[src/rtl/i2c_reg_seq.sv]
// I2C register-access sequencer: turns one host read/write request into a series of
// byte-level commands for an I2C engine, with a per-command watchdog and STOP-on-abort.
module i2c_reg_seq #(
  parameter logic [6:0]  DEV_ADDR       = 7'h36,
  parameter int unsigned TIMEOUT_CYCLES = 4096
) (
  input  logic        clk,
  input  logic        reset,
  input  logic        start,
  input  logic        rw,
  input  logic [7:0]  reg_addr,
  input  logic        nbytes,
  input  logic [15:0] wr_data,
  output logic        busy,
  output logic        done,
  output logic        error,
  output logic [15:0] rd_data,
  output logic [1:0]  instruction,
  output logic        enable,
  output logic [7:0]  byte_to_send,
  output logic        send_nack,
  input  logic        complete,
  input  logic [7:0]  byte_received
);

  localparam int unsigned WdW = (TIMEOUT_CYCLES > 1) ? $clog2(TIMEOUT_CYCLES) : 1;
  localparam logic [WdW-1:0] WdLast = WdW'(TIMEOUT_CYCLES - 1);

  localparam logic [1:0] CmdStart = 2'd0;
  localparam logic [1:0] CmdStop  = 2'd1;
  localparam logic [1:0] CmdRead  = 2'd2;
  localparam logic [1:0] CmdWrite = 2'd3;

  typedef enum logic [3:0] {
    StIdle, StStart, StDevW, StReg, StWdH, StWdL, StRstart,
    StDevR, StRd0, StRd1, StNack, StStop, StAbort, StDone
  } state_e;

  // Gap is the idle cycle before each issue; it gives the engine time to return to idle.
  typedef enum logic [1:0] {PhGap, PhIssue, PhWait} phase_e;

  state_e         state_q;
  state_e         state_next;
  phase_e         phase_q;
  logic [WdW-1:0] wdog_q;
  logic           rw_q;
  logic           nbytes_q;
  logic [7:0]     reg_addr_q;
  logic [15:0]    wr_data_q;
  logic [1:0]     cmd_instr;
  logic [7:0]     cmd_byte;
  logic           cmd_nack;

  // Command issued by the current state and the state that follows it on success.
  always_comb begin
    cmd_instr  = CmdWrite;
    cmd_byte   = 8'h00;
    cmd_nack   = 1'b0;
    state_next = StDone;
    case (state_q)
      StStart: begin
        cmd_instr  = CmdStart;
        state_next = StDevW;
      end
      StDevW: begin
        cmd_byte   = {DEV_ADDR, 1'b0};
        state_next = StReg;
      end
      StReg: begin
        cmd_byte = reg_addr_q;
        if (rw_q)          state_next = StRstart;
        else if (nbytes_q) state_next = StWdH;
        else               state_next = StWdL;
      end
      StWdH: begin
        cmd_byte   = wr_data_q[15:8];
        state_next = StWdL;
      end
      StWdL: begin
        cmd_byte   = wr_data_q[7:0];
        state_next = StStop;
      end
      StRstart: begin
        cmd_instr  = CmdStart;
        state_next = StDevR;
      end
      StDevR: begin
        cmd_byte   = {DEV_ADDR, 1'b1};
        state_next = StRd0;
      end
      StRd0: begin
        cmd_instr  = CmdRead;
        state_next = nbytes_q ? StRd1 : StNack;
      end
      StRd1: begin
        cmd_instr  = CmdRead;
        state_next = StNack;
      end
      StNack: begin
        cmd_instr  = CmdRead;
        cmd_nack   = 1'b1;
        state_next = StStop;
      end
      StStop, StAbort: begin
        cmd_instr  = CmdStop;
        state_next = StDone;
      end
      default: ;
    endcase
  end

  always_ff @(posedge clk) begin
    if (reset) begin
      state_q      <= StIdle;
      phase_q      <= PhGap;
      wdog_q       <= '0;
      rw_q         <= 1'b0;
      nbytes_q     <= 1'b0;
      reg_addr_q   <= 8'h00;
      wr_data_q    <= 16'h0000;
      busy         <= 1'b0;
      done         <= 1'b0;
      error        <= 1'b0;
      rd_data      <= 16'h0000;
      instruction  <= CmdStart;
      enable       <= 1'b0;
      byte_to_send <= 8'h00;
      send_nack    <= 1'b0;
    end else begin
      case (state_q)
        StIdle: begin
          if (start) begin
            rw_q       <= rw;
            nbytes_q   <= nbytes;
            reg_addr_q <= reg_addr;
            wr_data_q  <= wr_data;
            busy       <= 1'b1;
            state_q    <= StStart;
            phase_q    <= PhGap;
          end
        end
        StDone: begin
          done    <= 1'b0;
          error   <= 1'b0;
          busy    <= 1'b0;
          state_q <= StIdle;
        end
        default: begin
          case (phase_q)
            PhGap: begin
              enable       <= 1'b1;
              instruction  <= cmd_instr;
              byte_to_send <= cmd_byte;
              send_nack    <= cmd_nack;
              wdog_q       <= '0;
              phase_q      <= PhIssue;
            end
            PhIssue: begin
              enable  <= 1'b0;
              phase_q <= PhWait;
            end
            default: begin
              // complete wins over an expiring watchdog in the same cycle
              if (complete) begin
                send_nack <= 1'b0;
                phase_q   <= PhGap;
                state_q   <= state_next;
                if (state_q == StRd0) rd_data <= {8'h00, byte_received};
                if (state_q == StRd1) rd_data <= {rd_data[7:0], byte_received};
                if (state_next == StDone) begin
                  done  <= 1'b1;
                  error <= (state_q == StAbort);
                end
              end else if (wdog_q == WdLast) begin
                send_nack <= 1'b0;
                phase_q   <= PhGap;
                if (state_q == StAbort) begin
                  state_q <= StDone;
                  done    <= 1'b1;
                  error   <= 1'b1;
                end else begin
                  state_q <= StAbort;
                end
              end else begin
                wdog_q <= wdog_q + WdW'(1);
              end
            end
          endcase
        end
      endcase
    end
  end

endmodule

[config.mk]
export PLATFORM = ihp-sg13g2
export DESIGN_NAME = i2c_reg_seq
export DESIGN_NICKNAME = d
export VERILOG_FILES = /design/src/rtl/i2c_reg_seq.sv
export SDC_FILE = /design/constraint.sdc
export NUM_CORES = 1
export LEC_CHECK = 0
export ABC_AREA = 1
export ABC_CLOCK_PERIOD_IN_PS = 2500
export BUFFER_PORTS_ARGS = -buffer_cell sg13g2_buf_4
export CAP_MARGIN = 15
export CORE_MARGIN = 17
export CORE_UTILIZATION = 58
export CTS_CLUSTER_DIAMETER = 150
export DETAILED_ROUTE_END_ITERATION = 7
export MAX_ROUTING_LAYER = Metal4
export PLACE_DENSITY = 0.84
export SKIP_CTS_REPAIR_TIMING = 1
export SLEW_MARGIN = 10
export SYNTH_ARGS = -nofsm -noshare
export SYNTH_HDL_FRONTEND = slang
export SYNTH_SLANG_ARGS = --single-unit
[constraint.sdc]
create_clock -name clk -period 2.5 [get_ports clk]
set_input_delay 0.5 -clock clk [delete_from_list [all_inputs] [get_ports clk]]
set_output_delay 0.5 -clock clk [all_outputs]
set_load 0.05 [all_outputs]
Yosys cells after proc, flatten, opt, wreduce, memory -nomap -nowiden --
Cells that the tools add are included.
Storage, ports and cells: register bits after elaboration 75
Operators by class: add/subtract/negate cells 1, equal/unequal tests 22, muxes and demuxes 39, bitwise logic cells 5, reductions and logical operators 26
Operators with widths (number):
- $pmux W8 S5 | 1
- $pmux W4 S9 | 1
- $mux W16 | 2
- $eq A4 B4 Y1 const B | 7
- $mux W12 | 2
- $pmux W12 S2 | 1
- $eq A4 B3 Y1 const B | 4
- $mux W4 | 4
- $mux W1 | 14
- $add A12 B1 Y12 const B | 1
- $eq A12 B12 Y1 const B | 1
- $mux W2 | 5
- $pmux W1 S2 | 5
- $reduce_or A2 Y1 | 5
- $reduce_and A3 Y1 | 3
- $reduce_bool A3 Y1 | 3
- $eq A4 B2 Y1 const B | 2
- $pmux W2 S2 | 2
- $pmux W4 S2 | 1
- $reduce_and A2 Y1 | 4
- $reduce_and A4 Y1 | 2
- $ne A2 B1 Y1 const B | 3
- $ne A3 B1 Y1 const B | 2
- $pmux W2 S3 | 1
- other kinds (11) | 17

Depth between registers and ports, before layout --
Gate-level depths: netlist of run 1.
depth in word-level cells 8, mapped depth 13, mapped depth without buffers 13

Least setup slack after synthesis of run 1 --
No wires, ideal clock.
kind flip-flop to flip-flop, start point register wdog_q[1], end point register wdog_q[4], arrival time 1224 ps, data required time 2381 ps, setup slack 1157 ps, stages on the path, launching flop included 13, path buffers 1, clock period less this slack 1343 ps, path through dfrbpq_1 > nand2_2 > nor3_2 > nand4_1 > nor3_2 > nand3_1 > nand2_2 > nand2_2 > nand3_1 > buf_8 > nand2_2 > nand2_1 > nor2_2
Between the ends: cells in the longest elaborated chain, start to end 4
RTL lines:
- start: declaration | RTL line 45 | logic [WdW-1:0] wdog_q;
- start signal: assignment | RTL line 185 | wdog_q <= wdog_q + WdW'(1);
- $add A12 B1 Y12 | RTL line 185
- $mux W12 | RTL line 174 | end else if (wdog_q == WdLast) begin
- $mux W12 | RTL line 164 | if (complete) begin
- $pmux W12 S2 | RTL line 149 | case (phase_q)
Several ways; a longest one is shown, not always the timed one. The select of a mux whose other input is x is not followed. A chain may end at the register's enable or synchronous reset.

Worst setup path after layout of run 1 --
start point register wdog_q[1], end point register wdog_q[2]
The elaborated chain is that of the path after synthesis.

==> results of run 1 <==
-- power by group --
part | internal, mW | switching [mW]
clock network | 0.488 | 0.320
logic | 0.453 | 0.932
registers | 2.05 | 0.124
total | 2.99 | 1.38
-- registers in the layout (all words and copies together) (netlist names) --
name          cells
busy              1
byte_to_send      8
done              1
enable            1
error             1
instruction       2
nbytes_q          1
phase_q           2
rd_data          16
reg_addr_q        8
rw_q              1
send_nack         1
state_q           4
wdog_q           12
wr_data_q        16
-- critical path, stage by stage (launching register included) --
cell and delay (ps):
dfrbpq_1 220, nand2_2 90, nor3_2 160, nand4_1 260
nor3_2 140, nand3_1 130, nand2_2 80, nand2_2 100
nand3_1 170, buf_1 240, inv_1 110, nor2_1 80
nor2_1 50
-- stage by stage --
step | instance area, µm² | utilization | setup slack [ps]
4_1_cts | 8900 | 0.768 | 599
2_1_floorplan | 7530 | - | 1160
3_5_place_dp | 8480 | 0.732 | 607
5_1_grt | 8900 | 0.768 | 349
3_3_place_gp | 8480 | 0.732 | 754
6_report | 8900 | 0.768 | 548
-- placed cells by master (no fill, tap or decap) --
cell type and n:
a21o_1 1, a21oi_1 58, a21oi_2 6, a221oi_1 9, a22oi_1 6, and2_1 1
and3_1 1, buf_1 26, buf_4 69, buf_8 16, dfrbpq_1 75, inv_1 76
inv_2 4, nand2_1 39, nand2_2 12, nand2b_1 5, nand3_1 21, nand3b_1 1
nand4_1 5, nor2_1 42, nor2_2 4, nor2b_1 7, nor2b_2 2, nor3_1 9
nor3_2 2, nor4_1 3, o21ai_1 58, tiehi 75
-- area by class of cell --
type                    count  share of cell area
flip-flops and latches     75               0.413
multi-input cells         292               0.300
repair buffers             94               0.132
tie cells                  75              0.0612
inverters                  75              0.0467
clock buffers              17              0.0440
clock inverters             5             0.00306
-- logic make-up (layout without fill, tap and decap cells) --
logic type             count (synthesis)  in the layout  synth area share
AND/OR/NAND/NOR                      154            154             0.189
AO/OA/AOI/OAI                        138            138             0.193
buffers and inverters                 96            191            0.0918
flip-flops                            75             75             0.525
other                                  1             75           0.00104
-- routing by layer --
layer | vias to the layer above | part of all wire
Metal4 | 0 | 0.058
Metal3 | 153 | 0.41
Metal1 | 1855 | -
Metal2 | 1549 | 0.53
Metal5 | - | 0
-- worst paths after layout --
kind                                 from         to  slack (ps)  cells past startpoint
worst max-delay path            wdog_q[1]  wdog_q[2]         550                     12
worst min-delay path                 done       done         300                      2
worst max register to register  wdog_q[1]  wdog_q[2]         550                     12
worst min register to register       done       done         300                      2
==> results.toml, run 1 <==
[global_routing]
grt_overflow_total = 0
metal4_usage = 0.00543
globalRoutemetal2Util = 0.265
track_usage = 0.136
grt_start_max_net_pins = 17
antenna_found_initial = 0
grt_pass1_wl_mm = 22.7
grt_pass1_vias = 3608
busiest_layer = "Metal2"
gr-usage-metal3 = 0.138

[floorplan]
die_area_um2 = 20700
die_y_um = 144
fp.dieW_um = 144
initial_core_util = 0.604
num_rows = 28
nWellTaps = 0
coreArea_um2 = 11600
ios = 69

[final_layout]
nets = 668
layout-drive-gt1-share = 0.182
n_antenna_cell = 0
area_growth_pct = 27.2
nFillCells = 502
seq_area_um2 = 3670
stdcell_count = 633
multi_input_area_um2 = 2670

[worst_setup_path]
cp_max_fo = 7
critPathRequiredTime_ps = 2720
critical_path_arrival_ps = 2170
startpoint_type = "register"
worstSetupPathType = "register to register"
crit_path_end_kind = "register"

[logic_synthesis]
yosysTopAreaCell = "dfrbpq_1"
yosysSeqAreaShare = 0.525
avgSynthCellArea_um2 = 15.1
synth_top_area_share = 0.525
ys.warnings.count = 1
syn_inst = 464
netlist_area_um2 = 6990
ys_top_cells_by_count = "dfrbpq_1 (75), inv_1 (71), a21oi_1 (58), o21ai_1 (58), nor2_1 (42)"
ys.flop_type = "dfrbpq_1"
synth.ff_latch_count = 75
yosysMostFrequentCell = "dfrbpq_1"
ys_types = 28
netlist_top_cells_area = "dfrbpq_1 (53%), a21oi_1 (7.5%), o21ai_1 (7.5%)"

[drt]
wl_metal2_mm = 7.52
antenna_left = 0
drtIter0Drc = 330
wl_mm = 14.1
firstDrtPassIters = 4
wl_metal3_mm = 5.74
num_vias = 3557
wl_per_cell_um = 22.2
route.metal4.wl_um = 822
routed_via_density = 5.62
drc = 0

[timing]
drv_fanout = 1
finalHoldViolCount = 0
slew_headroom = 0.812
tightestPinTransition_ps = 472
fin_crit_ps = 1950
min_period_over_period = 0.781
fmax_mhz = 512
setup_viol = 0
hold_slack_ps = 296
fin_worst_skew_ps = 4.05
rsz0062_at_grt = "false"
tns_ps = 0
slew_violations = 0

[cts]
htreeDepth = 4
clk_path_buf_depth = 2
cts_sinks = 75
root_buffer = "buf_4"
cts_buffers = 17
cts_tree = "built"
clkSlewWorstSetupHoldPaths_ps = 30
clock_latency_ps = 330

[power]
pwr_density_cell_nw_per_um2 = 490
peakVddDrop_v = 0.00713
finalPower_mw = 4.36
p_leak_nw = 225

[outcome]
violations = "fanout limit"
status = "finished with violations"

[placed_design]
gp_congestion = 0.627
io_buffers = 68
dp.cells = 611
dp_hpwl_mm = 11.1

[job]
drv_cap = 0

[hold_path]
holdCritPathClass = "register to register"
Note: power is estimated with default switching activity, not from simulation.
==> inputs of run 2 (changes only) <==
--- a/config.mk
+++ b/config.mk
@@ -6,15 +6,15 @@
 export NUM_CORES = 1
 export LEC_CHECK = 0
 export ABC_AREA = 1
-export ABC_CLOCK_PERIOD_IN_PS = 2500
+export ABC_CLOCK_PERIOD_IN_PS = 1650
 export BUFFER_PORTS_ARGS = -buffer_cell sg13g2_buf_4
 export CAP_MARGIN = 15
 export CORE_MARGIN = 17
-export CORE_UTILIZATION = 58
+export CORE_UTILIZATION = 51
 export CTS_CLUSTER_DIAMETER = 150
 export DETAILED_ROUTE_END_ITERATION = 7
 export MAX_ROUTING_LAYER = Metal4
-export PLACE_DENSITY = 0.84
+export PLACE_DENSITY = 0.78
 export SKIP_CTS_REPAIR_TIMING = 1
 export SLEW_MARGIN = 10
 export SYNTH_ARGS = -nofsm -noshare
==> constraint.sdc (replaced) <==
create_clock -name clk -period 1.65 [get_ports clk]
set_input_delay 0.33 -clock clk [delete_from_list [all_inputs] [get_ports clk]]
set_output_delay 0.33 -clock clk [all_outputs]
set_load 0.05 [all_outputs]
==> run 2 against run 1 <==
Net effect: the flow still finishes with violations (fanout limit); critical path type unchanged; clock skew increased by 1.1 ps; wire length is 3.2% lower; setup slack lost 410 ps; critical path depth is 1 lower; clock-buffer cell count stayed put; final cell count up 3.3%; register-to-register slack worse by 410 ps; highest routed layer unchanged; core utilization fell by 8.1 points; sequential power is 53% higher.
==> results.toml, run 2 (synthesis gave the netlist of run 1 again) <==
[outcome]
status = "finished with violations"
violations = "fanout limit"

[power]
peakVddDrop_v = 0.0199
p_leak_nw = 310
pwr_density_cell_nw_per_um2 = 737

[cts]
cts_buffers = 17
clkSlewWorstSetupHoldPaths_ps = 40
clk_path_buf_depth = 2
htreeDepth = 4
cts_sinks = 75
clock_latency_ps = 330
cts_tree = "built"
root_buffer = "buf_4"

[timing]
slew_headroom = 0.900
setup_viol = 0
min_period_over_period = 0.917
finalHoldViolCount = 0
fmax_mhz = 661
drv_fanout = 1
slew_violations = 0
fin_crit_ps = 1510
tightestPinTransition_ps = 250
fin_worst_skew_ps = 5.14
tns_ps = 0

[job]
drv_cap = 0

[floorplan]
coreArea_um2 = 13200
nWellTaps = 0
ios = 69
initial_core_util = 0.529
die_y_um = 151
die_area_um2 = 22800
num_rows = 30
fp.dieW_um = 151

[worst_setup_path]
cp_num_buf_inv = 1
critPathTopFamily = "simple AND/OR/NAND/NOR gates"
cp_slowest_cell = "dfrbpq_1"
critPathRequiredTime_ps = 1870
cpPeakStageDelay_ps = 220
cp_max_fo = 5
critical_path_arrival_ps = 1730
rrSetupSlack_ps = 140
startpoint_type = "register"
critPathMostFrequentCell = "nand2_2"
crit_chain = "nand2_2, nor3_2, nand4_1, nor3_2, nand3_1, nand2_2, nand2_2, nand3_1, inv_1, nor2_1, nor2_1"
worstSetupPathType = "register to register"
crit_path_end_kind = "register"

[final_layout]
final_common_cell = "inv_1"
most-common-layout-cells = "inv_1 (76), dfrbpq_1 (75), tiehi (75), buf_4 (71)"
fin_area_um2 = 9090
reg_top3 = "rd_data: 16 flops, wr_data_q: 16 flops, wdog_q: 12 flops"
nets = 689
nFillCells = 664
area_growth_pct = 29.9
n_antenna_cell = 0
layout-drive-gt1-share = 0.183

[placed_design]
dp_hpwl_mm = 10.9
io_buffers = 68
gp_congestion = 0.628
post_dp_cell_area_um2 = 8650

[drt]
wl_per_cell_um = 20.8
drtIter0Drc = 173
antenna_left = 0
wl_mm = 13.6
firstDrtPassIters = 4
num_vias = 3564
routed_via_density = 5.45
drc = 0

[global_routing]
globalRoutemetal2Util = 0.220
grt_start_max_net_pins = 17
busiest_layer = "Metal2"
grt_pass1_vias = 3681
metal4_usage = 0
gr-usage-metal3 = 0.131
grt_pass1_wl_mm = 22.1
grt_overflow_total = 0
track_usage = 0.118
antenna_found_initial = 0

[hold_path]
holdCritPathClass = "input port to register"
## run 2: cell count changes in the layout (fill, tap and decap cells not counted), sizes merged
cell,delta
buf,+21
## run 2: final cells by class
type	count	area, µm²	area share
repair buffers	115	1360	0.150
inverters	75	415	0.0457
clock inverters	5	27.2	0.00300
clock buffers	17	392	0.0431
tie cells	75	544	0.0599
flip-flops and latches	75	3670	0.404
multi-input cells	292	2670	0.294
## run 2: per-layer routing
metal / share of wire / routed length, µm
Metal5: 0 / 0
Metal4: 0.033 / 452
Metal2: 0.53 / 7180
Metal3: 0.44 / 5990
## run 2: worst paths after layout
check | startpoint | to | depth (start not counted)
worst max-delay path | wdog_q[1] | wdog_q[2] | 11
worst min-delay path | wr_data[4] | wr_data_q[4] | 3
worst max register to register | wdog_q[1] | wdog_q[2] | 11
worst min register to register | done | done | 2
## run 2: per-stage QoR
step / instances / hold WS [ps] / utilization / setup slack (ps) / power, mW
after floorplan: 538 / 269 / - / 307 / 4.80
after global placement: 629 / 289 / 0.654 / 208 / 5.40
after detailed placement: 629 / 293 / 0.654 / 104 / 5.46
after CTS: 651 / 138 / 0.685 / 88.4 / 6.69
after global routing: 654 / 126 / 0.687 / -0.160 / 7.07
final: 654 / 154 / 0.687 / 136 / 6.70
## run 2: tightest hold or removal path, cell delays in order
cell and delay, ps:
buf_4 60, inv_1 30, a21oi_1 40
## run 2: power breakdown
part / total [mW] / internal (mW) / switching [mW]
clock: 1.22 / 0.739 / 0.481
sequential: 3.31 / 3.10 / 0.204
combinational: 2.17 / 0.782 / 1.39
==> inputs of run 3 (changes only) <==
--- a/config.mk
+++ b/config.mk
@@ -7,7 +7,7 @@
 export LEC_CHECK = 0
 export ABC_AREA = 1
 export ABC_CLOCK_PERIOD_IN_PS = 1650
-export BUFFER_PORTS_ARGS = -buffer_cell sg13g2_buf_4
+export BUFFER_PORTS_ARGS = -buffer_cell sg13g2_buf_2
 export CAP_MARGIN = 15
 export CORE_MARGIN = 17
 export CORE_UTILIZATION = 51
==> run 3 against run 2 <==
Net effect: the run still ends with fanout limit unresolved; first-iteration DRC count is 43% higher; clock-buffer cell count unchanged; register-to-register slack barely moved.
==> results.toml, run 3 (synthesis gave the netlist of run 1 again) <==
[worst_setup_path]
cp_max_fo = 5
worstSetupPathType = "register to register"
critPathRequiredTime_ps = 1870
crit_path_end_kind = "register"
critical_path_arrival_ps = 1730
startpoint_type = "register"

[floorplan]
ios = 69
die_area_um2 = 22800
coreArea_um2 = 13200
num_rows = 30
die_y_um = 151
fp.dieW_um = 151
initial_core_util = 0.529
nWellTaps = 0

[power]
peakVddDrop_v = 0.0106
p_int_mw = 4.53
pwr-share-clk = 0.184
p_comb_frac = 0.315
finalPower_mw = 6.58
p_switching_mw = 2.05
pwr_density_cell_nw_per_um2 = 754
pwr-share-seq = 0.501
p_sw_frac = 0.312
p_leak_nw = 323

[outcome]
violations = "fanout limit"
status = "finished with violations"

[cts]
clkSlewWorstSetupHoldPaths_ps = 40
root_buffer = "buf_4"
clock_latency_ps = 330
cts_buffers = 17
htreeDepth = 4
cts_sinks = 75
clk_path_buf_depth = 2
cts_tree = "built"

[final_layout]
stdcell_count = 655
fin_util = 0.660
nets = 690
most-common-layout-cells = "inv_1 (76), tiehi (75), dfrbpq_1 (73), buf_2 (73)"
area_growth_pct = 24.7
fin_area_um2 = 8730
n_antenna_cell = 0
reg_top3 = "rd_data: 16 flops, wr_data_q: 16 flops, wdog_q: 12 flops"
final_common_cell = "inv_1"
layout-drive-gt1-share = 0.189

[global_routing]
grt_overflow_total = 0
antenna_found_initial = 0
metal4_usage = 0.00223
grt_pass1_vias = 3616
grt_start_max_net_pins = 17
gr-usage-metal3 = 0.128
globalRoutemetal2Util = 0.219
grt_pass1_wl_mm = 21.8
track_usage = 0.117
busiest_layer = "Metal2"

[drt]
antenna_left = 0
firstDrtPassIters = 4
wl_per_cell_um = 20.6
wl_mm = 13.5
num_vias = 3558
drtIter0Drc = 247
drc = 0
routed_via_density = 5.43

[timing]
fin_crit_ps = 1510
fmax_mhz = 664
setup_viol = 0
tns_ps = 0
finalHoldViolCount = 0
setup_ws_ps = 145
min_period_over_period = 0.912
tightestPinTransition_ps = 359
rsz0062_at_grt = "false"
hold_slack_ps = 156
drv_fanout = 1
slew_headroom = 0.857
slew_violations = 0
fin_worst_skew_ps = 5.47

[placed_design]
post_dp_cell_area_um2 = 8240
dp.cells = 626
gp_congestion = 0.613
io_buffers = 68
pre_cts_ws_ps = 62.0
dp_hpwl_mm = 10.8

[hold_path]
holdCritPathClass = "input port to register"

[job]
drv_cap = 0
==> run 3: cell types whose count changed in the layout (fill, tap and decap cells not counted), sizes merged <==
cell	previous run	this run
buf	132	133
==> run 3: path summary, 6_finish.rpt <==
path              cells past startpoint       endpoint  slack [ps]         from
setup reg to reg                     12      wdog_q[5]         140    wdog_q[1]
setup / recovery                     12      wdog_q[5]         140    wdog_q[1]
hold / removal                        3  reg_addr_q[2]         160  reg_addr[2]
hold reg to reg                       2           busy         290         busy
==> run 3: cell type report <==
cell class / count / area (µm²)
Fill cell: 701 / 4500
Tie cell: 75 / 544
Timing Repair Buffer: 116 / 998
Inverter: 75 / 415
Clock inverter: 5 / 27.2
Sequential cell: 75 / 3680
Multi-Input combinational cell: 292 / 2670
Clock buffer: 17 / 392
==> run 3: power groups by stage <==
stage / clock [mW] / sequential, mW / combinational [mW]
5_1_grt: 1.33 / 3.34 / 2.30
3_5_place_dp: 0 / 3.32 / 2.03
4_1_cts: 1.24 / 3.30 / 2.04
3_3_place_gp: 0 / 3.31 / 1.97
2_1_floorplan: 0 / 3.49 / 1.31
6_report: 1.21 / 3.30 / 2.07
==> run 3: critical path, cell delays in order, from the launching register on <==
cell and delay (ps):
dfrbpq_2 210, nand2_2 80, nor3_2 150, nand4_1 200
nor3_2 140, nand3_1 140, nand2_2 70, nand2_2 70
nand3_1 80, buf_2 130, nand2_2 50, nand2_1 50
nor2_2 30
==> run 3: metal layers <==
metal / wire [µm] / vias to the layer above
Metal5: 0 / -
Metal2: 7070 / 1544
Metal1: - / 1902
Metal4: 706 / 0
Metal3: 5740 / 112
